[config.mk]
export PLATFORM = asap7
export DESIGN_NAME = hazard_ctrl
export DESIGN_NICKNAME = d
export VERILOG_FILES = /design/src/rtl/hazard_ctrl_pkg.sv /design/src/rtl/sat_counter.sv /design/src/rtl/hazard_ctrl.sv
export SDC_FILE = /design/constraint.sdc
export NUM_CORES = 1
export LEC_CHECK = 0
export CAP_MARGIN = 20
export CORE_UTILIZATION = 45
export CORNER = TC
export CTS_CLUSTER_SIZE = 12
export DETAILED_ROUTE_END_ITERATION = 16
export DONT_BUFFER_PORTS = 1
export GPL_TIMING_DRIVEN = 0
export PLACE_DENSITY_LB_ADDON = 0.08
export SETUP_SLACK_MARGIN = 5.0
export SYNTH_ARGS = -nofsm -noshare
export SYNTH_HDL_FRONTEND = slang
export SYNTH_SLANG_ARGS = --single-unit
[constraint.sdc]
# times in ps, capacitances in fF
create_clock -name clk -period 369 [get_ports clk]
set_clock_uncertainty 5 [all_clocks]
set_input_delay 73.8 -clock clk [delete_from_list [all_inputs] [get_ports clk]]
set_output_delay 73.8 -clock clk [all_outputs]
set_load 2 [all_outputs]
[src/rtl/hazard_ctrl_pkg.sv]
// Shared pipeline definitions: hazard FSM states and the hard-wired zero register index.
package hazard_ctrl_pkg;

  typedef enum logic {
    RUN     = 1'b0,
    MEMWAIT = 1'b1
  } hc_state_e;

  localparam logic [4:0] REG_ZERO = 5'd0;

endpackage

[src/rtl/sat_counter.sv]
// Saturating event counter; sticks at all-ones instead of wrapping.
module sat_counter #(
  parameter int unsigned W = 16
) (
  input  logic         clk,
  input  logic         rst,
  input  logic         inc,
  output logic [W-1:0] cnt
);

  logic [W-1:0] cnt_d;

  always_comb begin
    cnt_d = cnt;
    if (inc && (cnt != {W{1'b1}})) cnt_d = cnt + 1'b1;
  end

  always_ff @(posedge clk or negedge rst) begin
    if (!rst) cnt <= '0;
    else      cnt <= cnt_d;
  end

endmodule

[src/rtl/hazard_ctrl.sv]
// Pipeline hazard control: memory-wait hold, branch flush (deferred across holds),
// load-use stall, plus saturating stall/flush statistics.
module hazard_ctrl
  import hazard_ctrl_pkg::*;
#(
  parameter int unsigned CNT_W = 16
) (
  input  logic             clk,
  input  logic             rst,
  input  logic [4:0]       id_rs,
  input  logic [4:0]       id_rt,
  input  logic             id_uses_rt,
  input  logic             idex_memread,
  input  logic [4:0]       idex_rt,
  input  logic             br_taken,
  input  logic             dmem_req,
  input  logic             dmem_ready,
  output logic             pc_write,
  output logic             ifid_write,
  output logic             ifid_flush,
  output logic             idex_bubble,
  output logic             pipe_hold,
  output logic [CNT_W-1:0] stall_cnt,
  output logic [CNT_W-1:0] flush_cnt
);

  hc_state_e state_q, state_d;
  logic      pend_q, pend_d;
  logic      lu, mw, held, flush_apply;

  assign lu = idex_memread && (idex_rt != REG_ZERO) &&
              ((idex_rt == id_rs) || (id_uses_rt && (idex_rt == id_rt)));
  assign mw = dmem_req && !dmem_ready;

  // The ready cycle of MEMWAIT is not held, but a branch seen in it is still deferred.
  assign held = ((state_q == RUN) && mw) || ((state_q == MEMWAIT) && !dmem_ready);

  always_ff @(posedge clk or negedge rst) begin
    if (!rst) begin
      state_q <= RUN;
      pend_q  <= 1'b0;
    end else begin
      state_q <= state_d;
      pend_q  <= pend_d;
    end
  end

  always_comb begin
    state_d = state_q;
    unique case (state_q)
      RUN:     if (mw) state_d = MEMWAIT;
      MEMWAIT: if (dmem_ready) state_d = RUN;
      default: state_d = RUN;
    endcase
    pend_d = pend_q;
    if (br_taken && ((state_q == MEMWAIT) || mw)) pend_d = 1'b1;
    else if (flush_apply)                         pend_d = 1'b0;
  end

  always_comb begin
    pc_write    = 1'b1;
    ifid_write  = 1'b1;
    ifid_flush  = 1'b0;
    idex_bubble = 1'b0;
    pipe_hold   = 1'b0;
    flush_apply = 1'b0;
    if (!rst) begin
      pc_write    = 1'b0;
      ifid_write  = 1'b0;
      ifid_flush  = 1'b1;
      idex_bubble = 1'b1;
    end else if (held) begin
      pc_write   = 1'b0;
      ifid_write = 1'b0;
      pipe_hold  = 1'b1;
    end else if (state_q == RUN) begin
      if (br_taken || pend_q) begin
        ifid_flush  = 1'b1;
        idex_bubble = 1'b1;
        flush_apply = 1'b1;
      end else if (lu) begin
        pc_write    = 1'b0;
        ifid_write  = 1'b0;
        idex_bubble = 1'b1;
      end
    end
  end

  sat_counter #(.W(CNT_W)) u_stall_cnt (
    .clk (clk),
    .rst (rst),
    .inc (rst && !pc_write),
    .cnt (stall_cnt)
  );

  sat_counter #(.W(CNT_W)) u_flush_cnt (
    .clk (clk),
    .rst (rst),
    .inc (flush_apply),
    .cnt (flush_cnt)
  );

endmodule

==> results.md, run 1 <==
- Simple-gate share of the synthesized area: 21.7%
- Core Footprint: roughly 62 µm²
- Final instance area: around 33 µm²
- Die Y: 10.0 µm
- Netlist cell types: 28
- WHS Endpoint: state_q
- Vias per inst: 5.97
- RSZ-0062 raised after global routing: false
- Final hold slack: roughly 17 ps
- Via count: 1792
- Initial DRT Pass Iterations: 3
- Switching share of power: about two fifths
- Initial core utilization: a little under half
- Primary FF master, synth: DFFASRHQNx1
- Hold depth: 2
- Final #Nets: between 200 and 300
- Part of the power in registers: about 45%
- Critical path type: flip-flop to flip-flop
- Std cell rows: 29
- Post-DP HPWL: ~380 µm
- Die Area: 100 µm²
- Xor and xnor area share after synthesis: a little under a fifth
- Switching pwr: ~0.00011 W
- Worst reg2reg path depth: 7
- Area leader, netlist: DFFASRHQNx1
- Int Pwr: approximately 0.00018 W
- Final Hold Viols: 0
- Worst Path Required: roughly 400 ps
- Chip Width: roughly 10 µm
- DRC Markers: 0
- Diodes inserted: 0
- Multi-input gate area: between 10 and 15 µm²
- Worst-path fanout max: 10
- # port buffers: 0
- H-Tree Level Count: 2
- F_max: 2850 MHz
- Starting DRC count in detailed routing: 19
- Mapped cell area: between 20 and 30 µm²
- Syn avg cell area: about 0.15 µm²
- FF+latch area: approximately 13 µm²
- Vias in the first global route: ~1800
- Clock transition at path regs: roughly 37 ps
- Worst slew margin: between 50% and 60%
- Share of post-route cells with drive strength above 1: ~30%
- Filler cells: 346
- Post-synthesis compound-gate area fraction: 7.59%
- Max_cap viols: 0
- Overflow after GRT: 0
- Worst Setup Start Kind: flip-flop
- Top-area cell type share of the netlist area: 44.7%
- Commonest cells in the netlist: INVx1 (39), DFFASRHQNx1 (34), XNOR2x2 (26)
- Crit. Startpoint: u_flush_cnt.cnt[1]
- Clock root buffer: BUFx2
- Largest family of logic cells by synthesized area: simple AND/OR/NAND/NOR gates
- Final WL: between 400 and 500 µm
- Pin count of the biggest net entering global routing: 35
- CP endpoint kind: flip-flop
- Worst path bufs/invs: 1
- Layout area overhead: 14.9%
- Most common cell in the netlist: INVx1
- Worst slew pin tran: ~150 ps
- # IOs: 59
- P per Cell Area: ~9000 mW/mm²
- Clock tree sinks: 34
- Seq/Total Area, Yosys: around 45%
- Data arrival time of the worst path: ~380 ps
- Cell chain of the critical path: OR3x2, OR5x1, OR5x1, NAND2x1, BUFx6f, OR3x1, XNOR2x1
- Yosys warning count: 1
- Setup TNS: 0 ps
- CP max stage cell: DFFASRHQNx1
- Skew-Pair Late Insertion Delay: ~53 ps
- WL/cell: roughly 1.6 µm
- CTS tree: done
- Kind of cell adding the most delay to the critical path: simple AND/OR/NAND/NOR gates
- CTS Buf Count: 5
- Crit share post-route: about 95%
- Slowest stage delay, CP: about 68 ps
- Clock share of power: 20.1%
- Placed cell area: approximately 32 µm²
- GP Congestion: roughly 0.53
- Peak VDD IR: roughly 2.1 mV
- Status: completed
- Gate power share: between 30% and 40%
- Static Leakage: around 22 nW
- Endpoints failing setup: 0
- HP Class: input pin to flip-flop
- Synthesized netlist cell count: around 200
- Total GRT Usage: about 6.3%
- Hold_sp: dmem_req
- Synth area leaders: DFFASRHQNx1 (45%), XNOR2x2 (14%), INVx1 (5.9%)
- Flops & latches, synth: 34
- Crit path time final: roughly 350 ps
- Global-route wire length before repair: approximately 800 µm
- Reg2Reg Setup Slack: ~18 ps
- CP dominant cell by count: OR5x1
- Clock buffer depth: 2
- Post-DRT Antenna Nets: 0
- Ys async rst share: 100%
- FF-to-FF Start: u_flush_cnt.cnt[1]
- Adder-Cell Fraction of Synth Area: 0%
- Slew Limit Fails: 0
- Crit Reg-Reg Endpoint: u_flush_cnt.cnt[6]
cell families (layout without fill, tap and decap cells):
kind of cell              Yosys count  after routing
DFF                                34             34
other                               1             34
buffers and inverters              45             59
xor gates and xnor gates           32             32
AOI/OAI and AO/OA                  18             18
and+or+nand+nor                    65             65
registers in the layout, summed over array words and instances (netlist names):
name             flops
u_flush_cnt.cnt     16
u_stall_cnt.cnt     16
pend_q               1
state_q              1
per-layer routing:
| metal | wire length, µm | track usage (%) |
|---|---|---|
| M7 | 0 | 0 |
| M6 | 0 | 0 |
| M5 | 33 | 2.83 |
| M4 | 73 | 4.60 |
| M3 | 214 | 11.5 |
| M2 | 168 | 12.2 |
per-stage QoR:
stage / total power (W) / setup slack (ps) / utilization (%) / cells
after floorplan: 0.000216 / 23.7 / - / 228
after global placement: 0.000225 / 4.36 / 51.4 / 286
after detailed placement: 0.000226 / 3.60 / 51.4 / 286
after CTS: 0.000292 / 10.7 / 52.9 / 298
after global routing: 0.000303 / 6.77 / 53.3 / 300
final: 0.000290 / 18.3 / 53.3 / 300
how the worst max path moves through the flow:
stage / end / slack, ps / cells after the start
2_1_floorplan: u_flush_cnt.cnt[6] / 24 / 7
3_3_place_gp: u_flush_cnt.cnt[6] / 4 / 7
3_5_place_dp: u_flush_cnt.cnt[6] / 4 / 7
4_1_cts: u_stall_cnt.cnt[1] / 11 / 8
5_1_grt: u_flush_cnt.cnt[6] / 7 / 7
6_report: u_flush_cnt.cnt[6] / 18 / 7
layout make-up:
cell class / instances / share of cell area (%)
buffer: 6 / 1.81
clock buffer: 5 / 1.10
clock inverter: 3 / 0.749
inverter: 39 / 5.15
multi-input combinational: 115 / 41.2
sequential: 34 / 38.9
tap: 58 / 5.11
tie: 34 / 4.49
timing repair buffer: 6 / 1.50
layout by cell type, fill, tap and decap left out, drive strengths merged, types with 2 or more instances in the layout:
cell	count
AOI21	3
INV	42
NAND2	8
OA21	2
OR4	15
TIEHI	34
XNOR2	31
OR3	20
DFFASRHQN	34
AND2	8
BUF	17
OR5	5
OR2	4
OAI21	6
OA211	4
timing repair:
item / CTS / global route
hold endpoints to repair: 34 / 1
setup endpoints to repair: 3 / 9
setup buffers: 3 / 1
pin swaps: 0 / 1
gates resized for setup: 0 / 1
hold buffers: 1 / 1
power by group through the flow:
stage / registers [W] / logic, W / clock network, W
6_report: 0.000132 / 0.000100 / 0.0000582
3_3_place_gp: 0.000139 / 0.0000855 / 0
5_1_grt: 0.000133 / 0.000106 / 0.0000629
4_1_cts: 0.000132 / 0.000100 / 0.0000601
3_5_place_dp: 0.000140 / 0.0000861 / 0
2_1_floorplan: 0.000136 / 0.0000799 / 0
No activity file was read; power rests on OpenSTA's default activity.
==> inputs of run 2 (changes only) <==
==> constraint.sdc (replaced) <==
# times in ps, capacitances in fF
create_clock -name clk -period 407 [get_ports clk]
set_clock_uncertainty 5 [all_clocks]
set_input_delay 81.4 -clock clk [delete_from_list [all_inputs] [get_ports clk]]
set_output_delay 81.4 -clock clk [all_outputs]
set_load 2 [all_outputs]
==> run 2 against run 1 <==
  * Sequential cell count unchanged
  * Power down 12%
  * Utilization down 0.77 points
  * Setup slack better by 21 ps
  * Non-clock buffer count down 5
  * First-iteration DRC count up 47%
  * Critical path depth unchanged
  * Clock power down 9.1%
  * Via count down 1.8%
  * Global-route usage down 0.065 points
  * Fmax down 4.6%
  * Largest cell class unchanged
  * Combinational power down 21%
==> results.md, run 2 (same netlist as run 1, synthesis figures left out) <==
- Die Y: 10.0 µm (unchanged)
- CP endpoint kind: flip-flop
- Crit path time final: 368 ps (+17.0 ps)
- Die Area: 100 µm² (unchanged)
- DRC Markers: 0 (unchanged)
- Gate power share: 30.9% (-3.6 points)
- Worst reg2reg path depth: 7 (unchanged)
- P per Cell Area: 7830 mW/mm² (-11%)
- Worst-path fanout max: 10 (unchanged)
- PostCTS Resize Cnt: 0 (unchanged)
- GP Congestion: 0.533 (unchanged)
- Final WL: 480 µm (-1.8%)
- Initial DRT Pass Iterations: 4 (+1)
- Overflow after GRT: 0 (unchanged)
- Vias in the first global route: 1763 (-1.2%)
- Clock transition at path regs: 37 ps (about the same)
- CTS tree: done
- Starting DRC count in detailed routing: 28 (+9)
- FF-to-FF Start: u_flush_cnt.cnt[1]
- Commonest non-fill, non-tap cell in the layout: INVx1
- H-Tree Level Count: 2 (unchanged)
- # IOs: 59 (unchanged)
- Crit Reg-Reg Endpoint: u_flush_cnt.cnt[6]
- Final Hold Viols: 0 (unchanged)
- Status: completed
- Vias per inst: 5.97 (-0.12%)
- Total GRT Usage: 6.23% (-0.065 points)
- Reg2Reg Setup Slack: 39 ps (+21 ps)
- Worst Path Required: 434 ps (+38 ps)
- Core Footprint: 62.2 µm² (unchanged)
- HP Class: input pin to flip-flop
- Switching pwr: 0.0000988 W (-11%)
- Layout area overhead: 13.3%
- # port buffers: 0 (unchanged)
- Int Pwr: 0.000157 W (-13%)
- Switching share of power: 38.7% (+0.53 points)
- Worst Setup Start Kind: flip-flop
- Final #Nets: 258 (-1.9%)
- Share of post-route cells with drive strength above 1: 27.8% (-1.5 points)
- Clock tree sinks: 34 (unchanged)
- Largest regs: u_flush_cnt.cnt: 16 flops, u_stall_cnt.cnt: 16 flops
- Global-route wire length before repair: 792 µm (-1.1%)
- Post-DP HPWL: 381 µm (unchanged)
- Crit share post-route: 90.3% (-4.7 points)
- F_max: 2720 MHz (-4.6%)
- Most frequent cells in the layout: INVx1 (39), DFFASRHQNx1 (34), TIEHIx1 (34)
- Worst slew margin: 53.7% (-0.66 points)
- CTS Buf Count: 5 (unchanged)
- Worst slew pin tran: 148 ps (+2.10 ps)
- Setup TNS: 0 ps (unchanged)
- Endpoints failing setup: 0 (unchanged)
- Clock share of power: 20.7% (+0.6 points)
- Clock buffer depth: 2 (unchanged)
- Final hold slack: 11.3 ps (-5.87 ps)
- WL/cell: 1.63 µm (-0.18%)
- Diodes inserted: 0 (unchanged)
- Post-CTS Hold Fix Bufs: 1 (unchanged)
- Data arrival time of the worst path: 395 ps (+17 ps)
- Critical path type: flip-flop to flip-flop
- Slew Limit Fails: 0 (unchanged)
- RSZ-0062 raised after global routing: false
- Worst Setup EP: u_flush_cnt.cnt[6]
- Std cell rows: 29 (unchanged)
- Max_cap viols: 0 (unchanged)
- Chip Width: 10.0 µm (unchanged)
- Via count: 1760 (-1.8%)
- Peak VDD IR: 1.84 mV (-11%)
- Total setup buffers inserted after CTS: 0 (-3)
- Pin count of the biggest net entering global routing: 35 (unchanged)
- Skew-Pair Late Insertion Delay: 53 ps (about the same)
- Clock root buffer: BUFx2
- Static Leakage: 20.9 nW (-3.2%)
- Post-DRT Antenna Nets: 0 (unchanged)
- Crit. Startpoint: u_flush_cnt.cnt[1]
- Initial core utilization: 46.4% (unchanged)
- Part of the power in registers: 48.3% (+2.9 points)
## run 2: worst max-delay path, cell delays in order (launching register included)
cell and delay, ps:
DFFASRHQNx1 79, OR3x2 51, OR5x1 58, OR5x1 56, NAND2x1 23, BUFx6f 27
OR3x1 22, XNOR2x1 22
## run 2: final cells by class
cell class | count | area (µm²)
buffer | 6 | 0.539
clock buffer | 5 | 0.365
clock inverter | 3 | 0.248
fill | 344 | 29.5
inverter | 39 | 1.71
multi-input combinational | 115 | 13.6
sequential | 34 | 12.9
tap | 58 | 1.69
tie | 34 | 1.49
timing repair buffer | 1 | 0.0729
## run 2: how the worst min path moves through the flow
stage	start	end	slack [ps]	depth (start not counted)
2_1_floorplan	pend_q	pend_q	50	1
3_3_place_gp	pend_q	pend_q	52	1
3_5_place_dp	pend_q	pend_q	52	1
4_1_cts	dmem_ready	state_q	9	1
5_1_grt	dmem_ready	state_q	8	1
6_report	dmem_ready	state_q	11	1
## run 2: routing by layer
| layer | wire (µm) | vias up | track usage (%) |
|---|---|---|---|
| M5 | 32 | 0 | 2.83 |
| M6 | 0 | 0 | 0 |
| M2 | 161 | 927 | 12.1 |
| M4 | 78 | 33 | 4.60 |
| M1 | - | 673 | - |
| M3 | 208 | 127 | 11.3 |
| M7 | 0 | - | 0 |
## run 2: power by group through the flow
stage	logic (W)	clock network, W	registers, W
global route	0.0000841	0.0000570	0.000125
detailed placement	0.0000781	0	0.000127
floorplan	0.0000724	0	0.000124
finish	0.0000790	0.0000529	0.000123
CTS	0.0000803	0.0000545	0.000124
global placement	0.0000776	0	0.000126
## run 2: through the flow
step	utilization (%)	power [W]	cell area (µm²)	cells	setup slack [ps]
final	52.5	0.000255	32.6	295	39.4
after global routing	52.5	0.000266	32.6	295	27.2
after CTS	52.5	0.000258	32.6	295	37.5
after detailed placement	51.4	0.000205	31.9	286	41.6
after global placement	51.4	0.000204	31.9	286	42.4
after floorplan	-	0.000196	30.3	228	61.7
==> inputs of run 3 (changes only) <==
--- a/config.mk
+++ b/config.mk
@@ -5,6 +5,7 @@
 export SDC_FILE = /design/constraint.sdc
 export NUM_CORES = 1
 export LEC_CHECK = 0
+export ABC_AREA = 1
 export CAP_MARGIN = 20
 export CORE_UTILIZATION = 45
 export CORNER = TC
==> run 3 against run 2 <==
  * Cell count is 35% higher
  * Utilization shrank 0.55 points
  * Global-route usage is 0.25 points higher
  * Register-to-register slack better by 42 ps
  * Hold slack improved by 12 ps
  * Power up 62%
  * Design area rose by 37%
  * Sequential power rose by 33%
  * Combinational power increased by 130%
  * Via count is 33% higher
  * Critical path type is now flip-flop to primary output
  * Critical endpoint is now pc_write
  * Largest power group is now combinational cells
==> results.md, run 3 <==
- Clock transition at path regs: 33 ps (-5 ps)
- H-Tree Level Count: 2 (unchanged)
- Final core occ: 51.9% (-0.55 points)
- M2 GRT Util: 15.0% (+3.0 points)
- Synthesized netlist cell count: 286 (+47%)
- Filler cells: 474 (+38%)
- Syn avg cell area: 0.141 µm² (-4.5%)
- Slew Limit Fails: 0 (unchanged)
- Clock root buffer: BUFx2
- Initial DRT Pass Iterations: 2 (-2)
- Final hold slack: 23.8 ps (+12.5 ps)
- # IOs: 59 (unchanged)
- GR M3 Demand/Resource: 11.4% (+0.12 points)
- Post-DRT Antenna Nets: 0 (unchanged)
- Area leader, netlist: DFFASRHQNx1
- Crit path time final: 365 ps (-2.20 ps)
- Most common cell in the netlist: OAI21x1
- Netlist cell types: 29 (+3.6%)
- Skew-Pair Late Insertion Delay: 54 ps (about the same)
- Crit share post-route: 89.8% (-0.54 points)
- Flops & latches, synth: 34 (unchanged)
- Max_cap viols: 0 (unchanged)
- Primary FF master, synth: DFFASRHQNx1
- Most frequent cells in the layout: OAI21x1 (47), INVx1 (37), DFFASRHQNx1 (34), TIEHIx1 (34), NAND2x1 (33)
- Worst slew pin tran: 156 ps (+7.27 ps)
- GP Congestion: 0.508 (-4.6%)
- Die Y: 11.5 µm (+15%)
- Setup TNS: 0 ps (unchanged)
- CTS Buf Count: 5 (unchanged)
- Multi-input gate area: 24.1 µm² (+77%)
- Seq/Total Area, Yosys: 31.9% (-13 points)
- Ys async rst share: 100% (unchanged)
- FF+latch area: 12.9 µm² (unchanged)
- Layout area overhead: 11.0%
- F_max: 2740 MHz (+0.60%)
- Top-area cell type share of the netlist area: 31.9% (-13 points)
- P per Cell Area: 9230 mW/mm² (+18%)
- Static Leakage: 29.6 nW (+41%)
- Chip Width: 11.5 µm (+15%)
- HP Class: input pin to flip-flop
- Final #Nets: 350 (+36%)
- RSZ-0062 raised after global routing: false
- Starting DRC count in detailed routing: 49 (+75%)
- Diodes inserted: 0 (unchanged)
- Std cell rows: 34 (+17%)
- Vias in the first global route: 2296 (+30%)
- Most Crowded Layer GR: M2
- Overflow after GRT: 0 (unchanged)
- Total GRT Usage: 6.48% (+0.25 points)
- Clock tree sinks: 34 (unchanged)
- Commonest cells in the netlist: OAI21x1 (47), INVx1 (37), DFFASRHQNx1 (34)
- Final Hold Viols: 0 (unchanged)
- Global-route wire length before repair: 1.10 mm (+39%)
- Largest regs: u_flush_cnt.cnt: 16 flops, u_stall_cnt.cnt: 16 flops
- Pin count of the biggest net entering global routing: 35 (unchanged)
- # port buffers: 0 (unchanged)
- Endpoints failing setup: 0 (unchanged)
- Die Area: 132 µm² (+32%)
- Yosys warning count: 1 (unchanged)
- Vias per inst: 5.89 (-1.3%)
- Data arrival time of the worst path: 279 ps (-116 ps)
- Via count: 2337 (+33%)
- CP endpoint kind: primary output
- Worst Setup Start Kind: flip-flop
- Core Footprint: 86.3 µm² (+39%)
- WL/cell: 1.72 µm (+5.7%)
- Worst Path Required: 321 ps (-114 ps)
- Final WL: 683 µm (+42%)
- Initial core utilization: 46.8% (+0.45 points)
- Peak VDD IR: 2.77 mV (+50%)
- Grt M4 use: 3.85% (-0.75 points)
- Share of post-route cells with drive strength above 1: 26.7% (-1.1 points)
- Commonest non-fill, non-tap cell in the layout: OAI21x1
- Synth area leaders: DFFASRHQNx1 (32%), OAI21x1 (14%), XOR2x2 (11%)
- Status: completed
- CTS tree: done
- Mapped cell area: 40.4 µm² (+40%)
- Clock buffer depth: 2 (unchanged)
- Worst-path fanout max: 11 (+1)
- Post-DP HPWL: 529 µm (+39%)
- DRC Markers: 0 (unchanged)
- Critical path type: flip-flop to primary output
- Worst slew margin: 51.4% (-2.3 points)
[run 3: where the power goes]
group          switching (W)  total [W]  internal, W
clock network      0.0000368  0.0000708    0.0000340
registers          0.0000386   0.000163     0.000124
logic               0.000108   0.000180    0.0000721
total               0.000183   0.000413     0.000230
[run 3: critical path: stages, from the launching register on]
cell and delay (ps):
DFFASRHQNx1 72, AO21x1 32, AND2x2 27, INVx1 11, AOI21x1 18, BUFx4f 34
BUFx2 29
[run 3: kinds of logic (layout without fill, tap and decap cells)]
kind of cell,after synthesis,in the layout,share of synthesized area (%)
AOI/OAI and AO/OA,58,58,16.5
xor gates and xnor gates,40,40,16.0
buffers and inverters,57,67,8.16
DFF,34,34,31.9
other,1,34,0.108
and+or+nand+nor,96,96,27.3
[run 3: per-layer routing]
metal  part of all wire (%)  up-vias  wire length [µm]
M1                        -      925                 -
M2                       43     1288               292
M3                       42       94               290
M4                       11       30                73
M5                      3.8        0                26
M6                        0        0                 0
M7                        0        -                 0
[run 3: stage by stage]
step	setup WS, ps	cells	area [µm²]	total power [W]
4_1_cts	37.2	397	44.8	0.000418
6_report	41.5	397	44.8	0.000413
2_1_floorplan	57.5	319	41.8	0.000329
3_5_place_dp	38.2	387	43.8	0.000346
5_1_grt	26.2	397	44.8	0.000431
3_3_place_gp	38.8	387	43.8	0.000344
[run 3: layout make-up]
cell class                 count  area share, %
tie                           34           3.32
clock buffer                   7           1.72
sequential                    34           28.8
tap                           68           4.43
multi-input combinational    194           53.9
timing repair buffer           2          0.358
buffer                         6           1.82
clock inverter                 1          0.163
inverter                      51           5.53
[run 3: final timing paths]
path                                       endpoint                from  cells after the start  slack [ps]
worst max-delay path                       pc_write             state_q                      6          42
worst max register to register   u_stall_cnt.cnt[4]  u_stall_cnt.cnt[0]                      9          81
min in group asynchronous       u_flush_cnt.cnt[10]                 rst                      1          48
max in group asynchronous        u_flush_cnt.cnt[2]                 rst                      1         317
worst min register to register   u_flush_cnt.cnt[6]  u_flush_cnt.cnt[6]                      1          55
worst min-delay path                         pend_q            br_taken                      1          24
[run 3: what timing repair did]
item,CTS,global route
gates resized for setup,0,0
setup buffers,1,0
hold buffers,1,0
endpoints found under the hold margin,34,0
endpoints found under the setup margin,1,0
